$ cat src/rtl/mod47_pkg.sv
// Shared constants, FSM state type and input reduction for the mod-47 exponentiator.
// All stored residues are 6 bits wide and lie in 0..46.
package mod47_pkg;

  localparam int MOD   = 47;
  localparam int RES_W = 6;

  typedef enum logic [1:0] {
    IDLE = 2'd0,
    MUL  = 2'd1,
    SQR  = 2'd2,
    DONE = 2'd3
  } state_t;

  // A 6-bit input never reaches 2*MOD, so one conditional subtract is enough.
  function automatic logic [RES_W-1:0] reduce(input logic [RES_W-1:0] x);
    return (x >= RES_W'(MOD)) ? x - RES_W'(MOD) : x;
  endfunction

endpackage

$ cat src/rtl/mod47_exp_seq_modmul.sv
// Combinational 6x6 modular multiplier: R = (A * B) mod 47.
// It is time-shared by the exponentiator for both the multiply and the square steps.
module ModuloMultiplication
  import mod47_pkg::*;
(
  input  logic [RES_W-1:0] A,
  input  logic [RES_W-1:0] B,
  output logic [RES_W-1:0] R
);

  logic [2*RES_W-1:0] prod;
  logic [2*RES_W-1:0] prod_mod;

  assign prod     = A * B;
  assign prod_mod = prod % (2*RES_W)'(MOD);
  assign R        = prod_mod[RES_W-1:0];

endmodule

$ cat src/rtl/mod47_exp_seq.sv
// Sequential R = A^E mod 47 using right-to-left square-and-multiply.
// Alternates MUL and SQR cycles over one shared modular multiplier; fixed latency 2*EXP_W.
module mod47_exp_seq
  import mod47_pkg::*;
#(
  parameter int EXP_W = 8
) (
  input  logic             clk,
  input  logic             rst,
  input  logic             start,
  input  logic [5:0]       A,
  input  logic [EXP_W-1:0] E,
  output logic             busy,
  output logic             done,
  output logic [5:0]       R
);

  localparam int CNT_W = $clog2(EXP_W) + 1;

  state_t             state_reg;
  state_t             state_next;
  logic [RES_W-1:0]   acc_reg;
  logic [RES_W-1:0]   b_reg;
  logic [EXP_W-1:0]   e_reg;
  logic [CNT_W-1:0]   cnt_reg;
  logic [RES_W-1:0]   r_reg;
  logic [CNT_W-1:0]   cnt_inc;
  logic               last_iter;
  logic [RES_W-1:0]   mul_a;
  logic [RES_W-1:0]   mul_b;
  logic [RES_W-1:0]   mul_r;

  assign cnt_inc   = cnt_reg + 1'b1;
  assign last_iter = (cnt_inc == CNT_W'(EXP_W));

  // MUL multiplies the accumulator by the current base power; SQR squares the base.
  assign mul_a = (state_reg == SQR) ? b_reg : acc_reg;
  assign mul_b = b_reg;

  ModuloMultiplication u_modmul (
    .A (mul_a),
    .B (mul_b),
    .R (mul_r)
  );

  always_ff @(posedge clk or posedge rst) begin
    if (rst) begin
      state_reg <= IDLE;
    end else begin
      state_reg <= state_next;
    end
  end

  always_comb begin
    state_next = state_reg;
    case (state_reg)
      IDLE:    state_next = start ? MUL : IDLE;
      MUL:     state_next = SQR;
      SQR:     state_next = last_iter ? DONE : MUL;
      DONE:    state_next = start ? MUL : IDLE;
      default: state_next = IDLE;
    endcase
  end

  always_comb begin
    busy = 1'b0;
    done = 1'b0;
    case (state_reg)
      MUL, SQR: busy = 1'b1;
      DONE:     done = 1'b1;
      default:  ;
    endcase
  end

  always_ff @(posedge clk or posedge rst) begin
    if (rst) begin
      acc_reg <= '0;
      b_reg   <= '0;
      e_reg   <= '0;
      cnt_reg <= '0;
      r_reg   <= '0;
    end else begin
      case (state_reg)
        IDLE, DONE: begin
          if (start) begin
            acc_reg <= RES_W'(1);
            b_reg   <= reduce(A);
            e_reg   <= E;
            cnt_reg <= '0;
          end
        end
        MUL: begin
          if (e_reg[0]) begin
            acc_reg <= mul_r;
          end
        end
        SQR: begin
          b_reg   <= mul_r;
          e_reg   <= e_reg >> 1;
          cnt_reg <= cnt_inc;
          // The result register only moves when a run completes.
          if (last_iter) begin
            r_reg <= acc_reg;
          end
        end
        default: ;
      endcase
    end
  end

  assign R = r_reg;

endmodule

$ cat config.mk
export PLATFORM = asap7
export DESIGN_NAME = mod47_exp_seq
export DESIGN_NICKNAME = d
export VERILOG_FILES = /design/src/rtl/mod47_pkg.sv /design/src/rtl/mod47_exp_seq_modmul.sv /design/src/rtl/mod47_exp_seq.sv
export SDC_FILE = /design/constraint.sdc
export NUM_CORES = 1
export LEC_CHECK = 0
export ABC_AREA = 1
export BUFFER_PORTS_ARGS = -buffer_cell BUFx2_ASAP7_75t_R
export CELL_PAD_IN_SITES_DETAIL_PLACEMENT = 1
export CELL_PAD_IN_SITES_GLOBAL_PLACEMENT = 2
export CORE_MARGIN = 2.5
export CORE_UTILIZATION = 35
export CORNER = TC
export DETAILED_ROUTE_END_ITERATION = 8
export GPL_TIMING_DRIVEN = 0
export PLACE_DENSITY_LB_ADDON = 0.2
export SKIP_LAST_GASP = 1
export SLEW_MARGIN = 0
export SYNTH_ARGS = -nofsm -noshare
export SYNTH_HDL_FRONTEND = slang
export SYNTH_SLANG_ARGS = --single-unit
$ cat constraint.sdc
# times in ps, capacitances in fF
create_clock -name clk -period 3770 [get_ports clk]
set_input_delay 188.5 -clock clk [delete_from_list [all_inputs] [get_ports clk]]
set_output_delay 188.5 -clock clk [all_outputs]
set_load 0.5 [all_outputs]
==> reports/results.tsv, run 1 <==
metric	value	unit
outcome	finished, final reports clean	
setup_viol	0	
crit_family	compound AO/OA/AOI/OAI gates	
synth_xor_area_share	13.0	%
area_growth	9.27	%
htree_levels	2	
dp_hpwl	1300	um
routedWlPerCell	1.75	um
start_util	36.3	%
postCtsHoldBufs	0	
routedLengthm2	568	um
rsz0062_at_grt	no	
cp_num_buf_inv	7	
overflow	0	
synthDistinctLibCells	39	
r2r_end	b_reg[2]	
reg2reg_slack	2197	ps
hold_ws	57.0	ps
synth_warnings	1	
cp-startpoint	state_reg[1]	
tightest_slew	280	ps
drv_slew	0	
worstSetupPathType	reg -> reg	
drc	0	
min_period	1573	ps
clockRootBuffer	BUFx4	
crit_path_start_kind	register	
syn_inst	663	
grtUsageTotal	4.67	%
netlist_area	76.3	um2
drtIter0Drc	56	
ctsResizeCount	0	
synth.area.top_cells	DFFASRHQNx1, NAND2x1, XOR2x2	
ys_ff_latch	32	
slew_headroom	12.6	%
synth_flop_cell	DFFASRHQNx1	
route.m4.wl	68	um
dieArea	391	um2
cts_sinks	32	
worstSetupPathDepth	48	
synth_top_area_cell	DFFASRHQNx1	
synth_comb_area_leader	simple AND/OR/NAND/NOR gates	
max_freq	0.636	GHz
async_flop_share	100	%
finalHoldViolCount	0	
cts_tree	built	
clk_latency	55	ps
wirelength	1460	um
place_congestion	0.520	
largest_register_ffs	8	
die_h	19.8	um
worstRegToRegCells	48	
firstDrtPassIters	4	
die_x	19.8	um
yosys.area_share.simple	33.1	%
yosys.area_share.adder	3.21	%
drive_gt1_share	24.0	%
finalCritPeriodShare	41.7	%
fin_util	39.7	%
r2r_start	state_reg[1]	
path_clk_slew	22	ps
cp.arrival	1608	ps
crit_path_end_kind	register	
synth-compound-area-share	26.3	%
finalSetupTns	0	ps
grt_pass1_vias	5310	
yosys.cell_count.top_type	NAND2x1	
fin_skew	3.52	ps
synth_top_area_share	15.9	%
ys_seq_area_share	15.9	%
nets	754	
rows	53	
grt_start_max_net_pins	33	
diodes	0	
drtAntennaViolNets	0	
path_max_fanout	10	
viasPerCell	6.17	
crit_end	b_reg[2]	
vias	5136	
port_buffers	24	
grt_pass1_wl	2490	um
holdCritPathClass	reg -> reg	
cts_buffers	5	
cts_buffer_depth	2	
core	210	um2
cp_slowest_stage_delay	109	ps
synthTopCellsByCount	NAND2x1, INVx1, NOR2x1, OAI21x1, AOI21x1	
crit_top_cell	OAI21x1	
cts_setup_buffers	0	
cap_viol_max_count	0	
io_pins	25	
m3WireLength	802	um
critPathSlowestCell	FAx1	
cp.required	3805	ps
syn_avg_cell_area	0.115	um2
through the flow:
| step | setup slack (ps) | std cells | cell area [um2] |
|---|---|---|---|
| after floorplan | 2322 | 694 | 77.7 |
| after global placement | 2206 | 824 | 82.5 |
| after detailed placement | 2183 | 824 | 82.5 |
| after CTS | 2182 | 832 | 83.4 |
| after global routing | 2107 | 832 | 83.4 |
| final | 2197 | 832 | 83.4 |
worst register-to-register path: cells and delay by family, from the launching register on:
| family | cells | stage delay, ps |
|---|---|---|
| xor+xnor | 6 | 250 |
| compound gates | 17 | 531 |
| simple gates | 15 | 322 |
| buf+inv | 7 | 169 |
| fa+ha+maj | 3 | 210 |
| flops | 1 | 70 |
layout make-up:
| type | count | area [um2] |
|---|---|---|
| Multi-Input combinational cell | 510 | 57.8 |
| Tap cell | 106 | 3.09 |
| Clock buffer | 6 | 0.714 |
| Inverter | 109 | 5.07 |
| Buffer | 11 | 1.28 |
| Timing Repair Buffer | 24 | 1.75 |
| Sequential cell | 32 | 12.1 |
| Clock inverter | 2 | 0.160 |
| Tie cell | 32 | 1.40 |
| Fill cell | 1386 | 127 |
placed cells by master (no fill, tap or decap), drive strengths merged, types with 3 or more instances in the layout:
| cell type | synthesis | layout |
|---|---|---|
| NAND2 | 128 | 128 |
| INV | 109 | 111 |
| NOR2 | 70 | 70 |
| OAI21 | 64 | 64 |
| AOI21 | 63 | 63 |
| XOR2 | 57 | 57 |
| BUF | 11 | 41 |
| DFFASRHQN | 32 | 32 |
| TIEHI | 1 | 32 |
| AND2 | 30 | 30 |
| AO21 | 20 | 20 |
| NAND3 | 13 | 13 |
| FA | 12 | 12 |
| AND3 | 10 | 10 |
| AO32 | 10 | 10 |
| OA21 | 9 | 9 |
| NOR3 | 6 | 6 |
| XNOR2 | 5 | 5 |
| AOI22 | 3 | 3 |
worst min path at each step:
stage,startpoint,end,slack [ps],depth (start not counted)
2_1_floorplan,e_reg[1],e_reg[1],55,1
3_3_place_gp,e_reg[1],e_reg[1],57,1
3_5_place_dp,e_reg[2],e_reg[2],58,1
4_1_cts,e_reg[2],e_reg[2],57,1
5_1_grt,e_reg[3],e_reg[3],58,1
6_report,e_reg[1],e_reg[1],57,1
cell families (layout without fill, tap and decap cells):
| family | Yosys count | count (layout) |
|---|---|---|
| AND/OR/NAND/NOR | 261 | 261 |
| AO/OA/AOI/OAI | 175 | 175 |
| buffers and inverters | 120 | 152 |
| XOR/XNOR | 62 | 62 |
| flip-flops | 32 | 32 |
| adder cells (fa/ha/maj) | 12 | 12 |
| other | 1 | 32 |
metal layers:
metal  GRT usage [%]  vias up  share of wire (%)
M3              10.9       85                 55
M4              1.27       13                4.7
M6                 0        0                  0
M2              9.49     2868                 39
M1                 -     2170                  -
M5             0.634        0                1.1
M7                 0        -                  0
Power of run 1 is not shown: default switching activity piles up to over one toggle a cycle in this logic, so the estimate is an artifact.
==> run 2: changes to the inputs <==
--- a/config.mk
+++ b/config.mk
@@ -5,7 +5,7 @@
 export SDC_FILE = /design/constraint.sdc
 export NUM_CORES = 1
 export LEC_CHECK = 0
-export ABC_AREA = 1
+export ABC_AREA = 0
 export BUFFER_PORTS_ARGS = -buffer_cell BUFx2_ASAP7_75t_R
 export CELL_PAD_IN_SITES_DETAIL_PLACEMENT = 1
 export CELL_PAD_IN_SITES_GLOBAL_PLACEMENT = 2
==> constraint.sdc (replaced) <==
# times in ps, capacitances in fF
create_clock -name clk -period 1495 [get_ports clk]
set_input_delay 74.75 -clock clk [delete_from_list [all_inputs] [get_ports clk]]
set_output_delay 74.75 -clock clk [all_outputs]
set_load 0.5 [all_outputs]
==> run 2 against run 1 <==
Net effect: core utilization up 0.60 points; sequential share of layout area down 0.69 points; hold slack worse by 17 ps; die area up 2.1%; critical path type unchanged; first-iteration DRC count up 120%; fmax up 9.7%; routed wire length up 20%; non-clock buffer count up 38; cell area up 4.9%; global-route usage up 0.43 points; via count up 20%; register-to-register slack worse by 2100 ps.
==> reports/results.tsv, run 2 <==
metric	value	unit	change
nets	757		was 754
drtIter0Drc	122		was 56
fin_skew	3.36	ps	was 3.52 ps
largest_register_ffs	8		unchanged
grt_start_max_net_pins	33		unchanged
cts_buffers	5		unchanged
path_max_fanout	19		was 10
cp_slowest_stage_delay	63	ps	was 109 ps
synth_top_area_cell	DFFASRHQNx1		unchanged
syn_avg_cell_area	0.121	um2	was 0.115 um2
start_util	36.1	%	was 36.3%
ys_ff_latch	32		unchanged
port_buffers	24		unchanged
ys_seq_area_share	15.5	%	was 15.9%
synthDistinctLibCells	46		was 39
synth_flop_cell	DFFASRHQNx1		unchanged
htree_levels	2		unchanged
max_freq	0.698	GHz	was 0.636 GHz
area_growth	11.6	%	was 9.27%
drv_slew	0		unchanged
rsz0062_at_grt	no		unchanged
die_x	20.0	um	was 19.8 um
min_period	1433	ps	was 1573 ps
cp.arrival	1469	ps	was 1608 ps
routedWlPerCell	2.09	um	was 1.75 um
final_cell_mix	NOR2x1, AND2x2, INVx1, XNOR2x2, AO21x1		was NAND2x1, INVx1, NOR2x1, OAI21x1, AOI21x1
grt_pass1_wl	2840	um	was 2490 um
setup_viol	0		unchanged
drive_gt1_share	40.2	%	was 24.0%
finalCritPeriodShare	95.9	%	was 41.7%
io_pins	25		unchanged
diodes	0		unchanged
tightest_slew	279	ps	was 280 ps
cts_sinks	32		unchanged
wirelength	1750	um	was 1460 um
cts_buffer_depth	2		unchanged
postCtsHoldBufs	0		unchanged
critPathSlowestCell	OR5x1		was FAx1
clk_latency	55	ps	about the same
worstSetupPathType	reg -> reg		unchanged
crit_top_cell	BUFx6f		was OAI21x1
grt_pass1_vias	5841		was 5310
outcome	finished, final reports clean		unchanged
viasPerCell	7.34		was 6.17
drc	0		unchanged
die_h	20.0	um	was 19.8 um
synth_comb_area_leader	simple AND/OR/NAND/NOR gates		unchanged
final_common_cell	NOR2x1		was NAND2x1
synth_warnings	1		unchanged
cp.required	1531	ps	was 3805 ps
path_clk_slew	22	ps	about the same
drtAntennaViolNets	0		unchanged
yosys.cell_count.top_type	NOR2x1		was NAND2x1
synth_xor_area_share	10.7	%	was 13.0%
grtUsageTotal	5.11	%	was 4.67%
finalSetupTns	0	ps	unchanged
netlist_area	78.4	um2	was 76.3 um2
slew_headroom	12.7	%	was 12.6%
core	217	um2	was 210 um2
dieArea	399	um2	was 391 um2
dp_hpwl	1430	um	was 1300 um
holdCritPathClass	in -> reg		was reg -> reg
cap_viol_max_count	0		unchanged
synth-compound-area-share	29.5	%	was 26.3%
firstDrtPassIters	4		unchanged
overflow	0		unchanged
place_congestion	0.558		was 0.520
finalHoldViolCount	0		unchanged
yosys.area_share.simple	33.5	%	was 33.1%
crit_path_start_kind	register		unchanged
syn_inst	646		was 663
yosys.area_share.adder	4.63	%	was 3.21%
synth.area.top_cells	DFFASRHQNx1, XNOR2x2, NOR2x1		was DFFASRHQNx1, NAND2x1, XOR2x2
crit_path_end_kind	register		unchanged
async_flop_share	100	%	unchanged
cts_tree	built		unchanged
clockRootBuffer	BUFx4		unchanged
synthTopCellsByCount	NOR2x1, AND2x2, INVx1, AO21x1, XNOR2x2		was NAND2x1, INVx1, NOR2x1, OAI21x1, AOI21x1
synth_top_area_share	15.5	%	was 15.9%
vias	6143		was 5136
rows	54		was 53
## run 2: path summary, 6_finish.rpt
| kind | startpoint | to | slack [ps] | depth (start not counted) |
|---|---|---|---|---|
| hold / removal | E[7] | e_reg[7] | 40 | 2 |
| setup / recovery | state_reg[0] | b_reg[3] | 62 | 42 |
| min in group asynchronous | rst | e_reg[1] | 89 | 2 |
| hold reg to reg | R[5] | R[5] | 58 | 1 |
| setup reg to reg | state_reg[0] | b_reg[3] | 62 | 42 |
| max in group asynchronous | rst | acc_reg[2] | 1362 | 2 |
## run 2: final cells by class
cell class	instances	area (um2)
Buffer	28	2.83
Clock buffer	6	0.714
Clock inverter	2	0.160
Fill cell	1385	130
Inverter	46	2.07
Multi-Input combinational cell	538	61.4
Sequential cell	32	12.1
Tap cell	108	3.15
Tie cell	32	1.40
Timing Repair Buffer	45	3.65
## run 2: metrics by stage
stage | instance area [um2] | worst slack (ps) | hold WS (ps) | instances | util [%]
floorplan | 79.8 | 64.0 | 56.1 | 677 | -
global placement | 84.7 | -51.6 | 58.2 | 809 | 39.0
detailed placement | 84.7 | -58.7 | 58.5 | 809 | 39.0
CTS | 86.6 | 1.09 | 38.9 | 829 | 39.9
global route | 87.5 | 11.4 | 38.5 | 837 | 40.3
finish | 87.5 | 61.6 | 39.8 | 837 | 40.3
## run 2: routing by layer
metal | track usage (%) | vias up | wire (um)
M7 | 0 | - | 0
M6 | 0 | 0 | 0
M5 | 0.491 | 0 | 14
M4 | 1.11 | 21 | 86
M3 | 10.8 | 176 | 889
M2 | 12.0 | 3521 | 755
M1 | - | 2425 | -
## run 2: worst max-delay path: cells and delay by family (launching register included)
kind,cells,cell delay [ps]
xor+xnor,1,48
buf+inv,9,231
fa+ha+maj,6,243
compound gates,13,390
flops,1,62
simple gates,13,425
## run 2: cells by family (layout without fill, tap and decap cells)
logic type                 after synthesis  count (layout)
AOI/OAI and AO/OA                      185             185
xor gates and xnor gates                52              52
adders and majority gates               21              21
buffers and inverters                   75             127
DFF                                     32              32
other                                    1              32
and+or+nand+nor                        280             280
## run 2: what timing repair did
action | 4_1_cts | 5_1_grt
resized for setup | 1 | 7
setup buffers | 12 | 9
pin swaps | 8 | 11
setup endpoints to repair | 12 | 12
Power of run 2 is left out for the same reason.
==> run 3: changes to the inputs <==
--- a/config.mk
+++ b/config.mk
@@ -15,6 +15,7 @@
 export DETAILED_ROUTE_END_ITERATION = 8
 export GPL_TIMING_DRIVEN = 0
 export PLACE_DENSITY_LB_ADDON = 0.2
+export REMOVE_ABC_BUFFERS = 1
 export SKIP_LAST_GASP = 1
 export SLEW_MARGIN = 0
 export SYNTH_ARGS = -nofsm -noshare
==> constraint.sdc (replaced) <==
# times in ps, capacitances in fF
create_clock -name clk -period 1369 [get_ports clk]
set_input_delay 68.45 -clock clk [delete_from_list [all_inputs] [get_ports clk]]
set_output_delay 68.45 -clock clk [all_outputs]
set_load 0.5 [all_outputs]
==> run 3 against run 2 <==
Net effect: largest cell class unchanged; highest routed layer unchanged; fmax is 4.8% higher; critical path depth is 4 lower; global-route usage is 0.12 points higher; critical endpoint unchanged.
==> reports/results.tsv, run 3 (synthesized netlist as in run 2, its figures left out) <==
metric	value	unit	change
holdPathEnd	e_reg[7]		unchanged
slew_headroom	13.2	%	was 12.7%
final_common_cell	BUFx3		was NOR2x1
crit_path_end_kind	register		unchanged
cts_buffers	5		unchanged
dp_hpwl	1340	um	was 1430 um
drtIter0Drc	187		was 122
rows	54		unchanged
r2r_end	b_reg[3]		unchanged
io_pins	25		unchanged
finalCritPeriodShare	99.9	%	was 95.9%
wirelength	1790	um	was 1750 um
crit_family	compound AO/OA/AOI/OAI gates		was simple AND/OR/NAND/NOR gates
cp_slowest_stage_delay	78	ps	was 63 ps
finalNonFillerCells	866		was 837
cts_buffer_depth	2		unchanged
cap_viol_max_count	0		unchanged
setup_viol	0		unchanged
die_x	20.0	um	unchanged
critPathSlowestCell	DFFASRHQNx1		was OR5x1
outcome	finished, final reports clean		unchanged
fin_skew	3.69	ps	was 3.36 ps
min_period	1367	ps	was 1433 ps
postCtsHoldBufs	0		unchanged
htree_levels	2		unchanged
dieArea	399	um2	unchanged
r2r_start	state_reg[0]		unchanged
drive_gt1_share	43.8	%	was 40.2%
crit_top_cell	BUFx3		was BUFx6f
place_congestion	0.549		was 0.558
nFillCells	1429		was 1385
drv_slew	0		unchanged
rsz0062_at_grt	yes		was no
viasPerCell	7.22		was 7.34
hp-start	E[7]		unchanged
max_freq	0.731	GHz	was 0.698 GHz
finalHoldViolCount	0		unchanged
drtAntennaViolNets	0		unchanged
overflow	0		unchanged
start_util	36.1	%	unchanged
path_clk_slew	21	ps	was 22 ps
worstRegToRegCells	38		was 42
reg2reg_slack	2	ps	was 62 ps
grt_pass1_vias	5923		was 5841
grt_start_max_net_pins	33		unchanged
core	217	um2	unchanged
fin_area	90.5	um2	was 87.5 um2
worstSetupPathType	reg -> reg		unchanged
grt_pass1_wl	2900	um	was 2840 um
area_growth	15.4	%	was 11.6%
diodes	0		unchanged
cts_sinks	32		unchanged
dpl.cell_count	780		was 809
drc	0		unchanged
cp_num_buf_inv	6		was 9
clk_latency	54	ps	was 55 ps
cp.required	1404	ps	was 1531 ps
tightest_slew	278	ps	was 279 ps
crit_path_start_kind	register		unchanged
routedWlPerCell	2.06	um	was 2.09 um
cp.arrival	1402	ps	was 1469 ps
clockRootBuffer	BUFx4		unchanged
largest_register_ffs	8		unchanged
firstDrtPassIters	4		unchanged
port_buffers	24		unchanged
holdPathStages	2		unchanged
path_max_fanout	7		was 19
die_h	20.0	um	unchanged
cts_tree	built		unchanged
vias	6249		was 6143
final_cell_mix	BUFx3, NOR2x1, INVx1, AND2x2, XNOR2x2		was NOR2x1, AND2x2, INVx1, XNOR2x2, AO21x1
place_area	81.9	um2	was 84.7 um2
nets	786		was 757
holdCritPathClass	in -> reg		unchanged
grtUsageTotal	5.23	%	was 5.11%
fin_util	41.6	%	was 40.3%
[run 3: worst max path at each step]
| stage | start | endpoint | slack [ps] | cells after the start |
|---|---|---|---|---|
| global placement | state_reg[1] | b_reg[3] | -308 | 36 |
| detailed placement | state_reg[1] | b_reg[3] | -320 | 36 |
| CTS | state_reg[0] | b_reg[3] | 3 | 37 |
| global route | state_reg[1] | b_reg[3] | -47 | 40 |
| floorplan | state_reg[1] | b_reg[3] | -173 | 36 |
| finish | state_reg[0] | b_reg[3] | 2 | 38 |
[run 3: cell type report]
| type | instances | area [um2] | area share (%) |
|---|---|---|---|
| multi-input combinational | 540 | 62.1 | 68.7 |
| sequential | 32 | 12.1 | 13.4 |
| timing repair buffer | 100 | 8.72 | 9.64 |
| tap | 108 | 3.15 | 3.48 |
| inverter | 46 | 2.08 | 2.30 |
| tie | 32 | 1.40 | 1.55 |
| clock buffer | 7 | 0.758 | 0.838 |
| clock inverter | 1 | 0.0875 | 0.0967 |
[run 3: routing by layer]
| layer | vias up | share of wire, % | track usage (%) | wire length (um) |
|---|---|---|---|---|
| M1 | 2485 | - | - | - |
| M2 | 3564 | 41 | 12.2 | 733 |
| M3 | 186 | 52 | 11.2 | 935 |
| M4 | 14 | 5.7 | 1.15 | 102 |
| M5 | 0 | 0.84 | 0.452 | 15 |
| M6 | 0 | 0 | 0 | 0 |
| M7 | - | 0 | 0 | 0 |
[run 3: metrics by stage]
| stage | hold WS, ps | TNS (ps) | setup WS [ps] |
|---|---|---|---|
| after detailed placement | 58.6 | -3582 | -320 |
| after CTS | 33.3 | 0 | 2.94 |
| after floorplan | 56.1 | -1832 | -173 |
| final | 34.8 | 0 | 1.61 |
| after global routing | 31.8 | -426 | -46.9 |
| after global placement | 58.0 | -3443 | -308 |
[run 3: repair_timing]
item                                    in CTS  in global routing
resized for setup                           14                  7
pin swaps                                   25                 32
setup buffers                               50                 25
gates cloned                                 3                  0
endpoints found under the setup margin      12                 12
Power of run 3 is left out for the same reason.
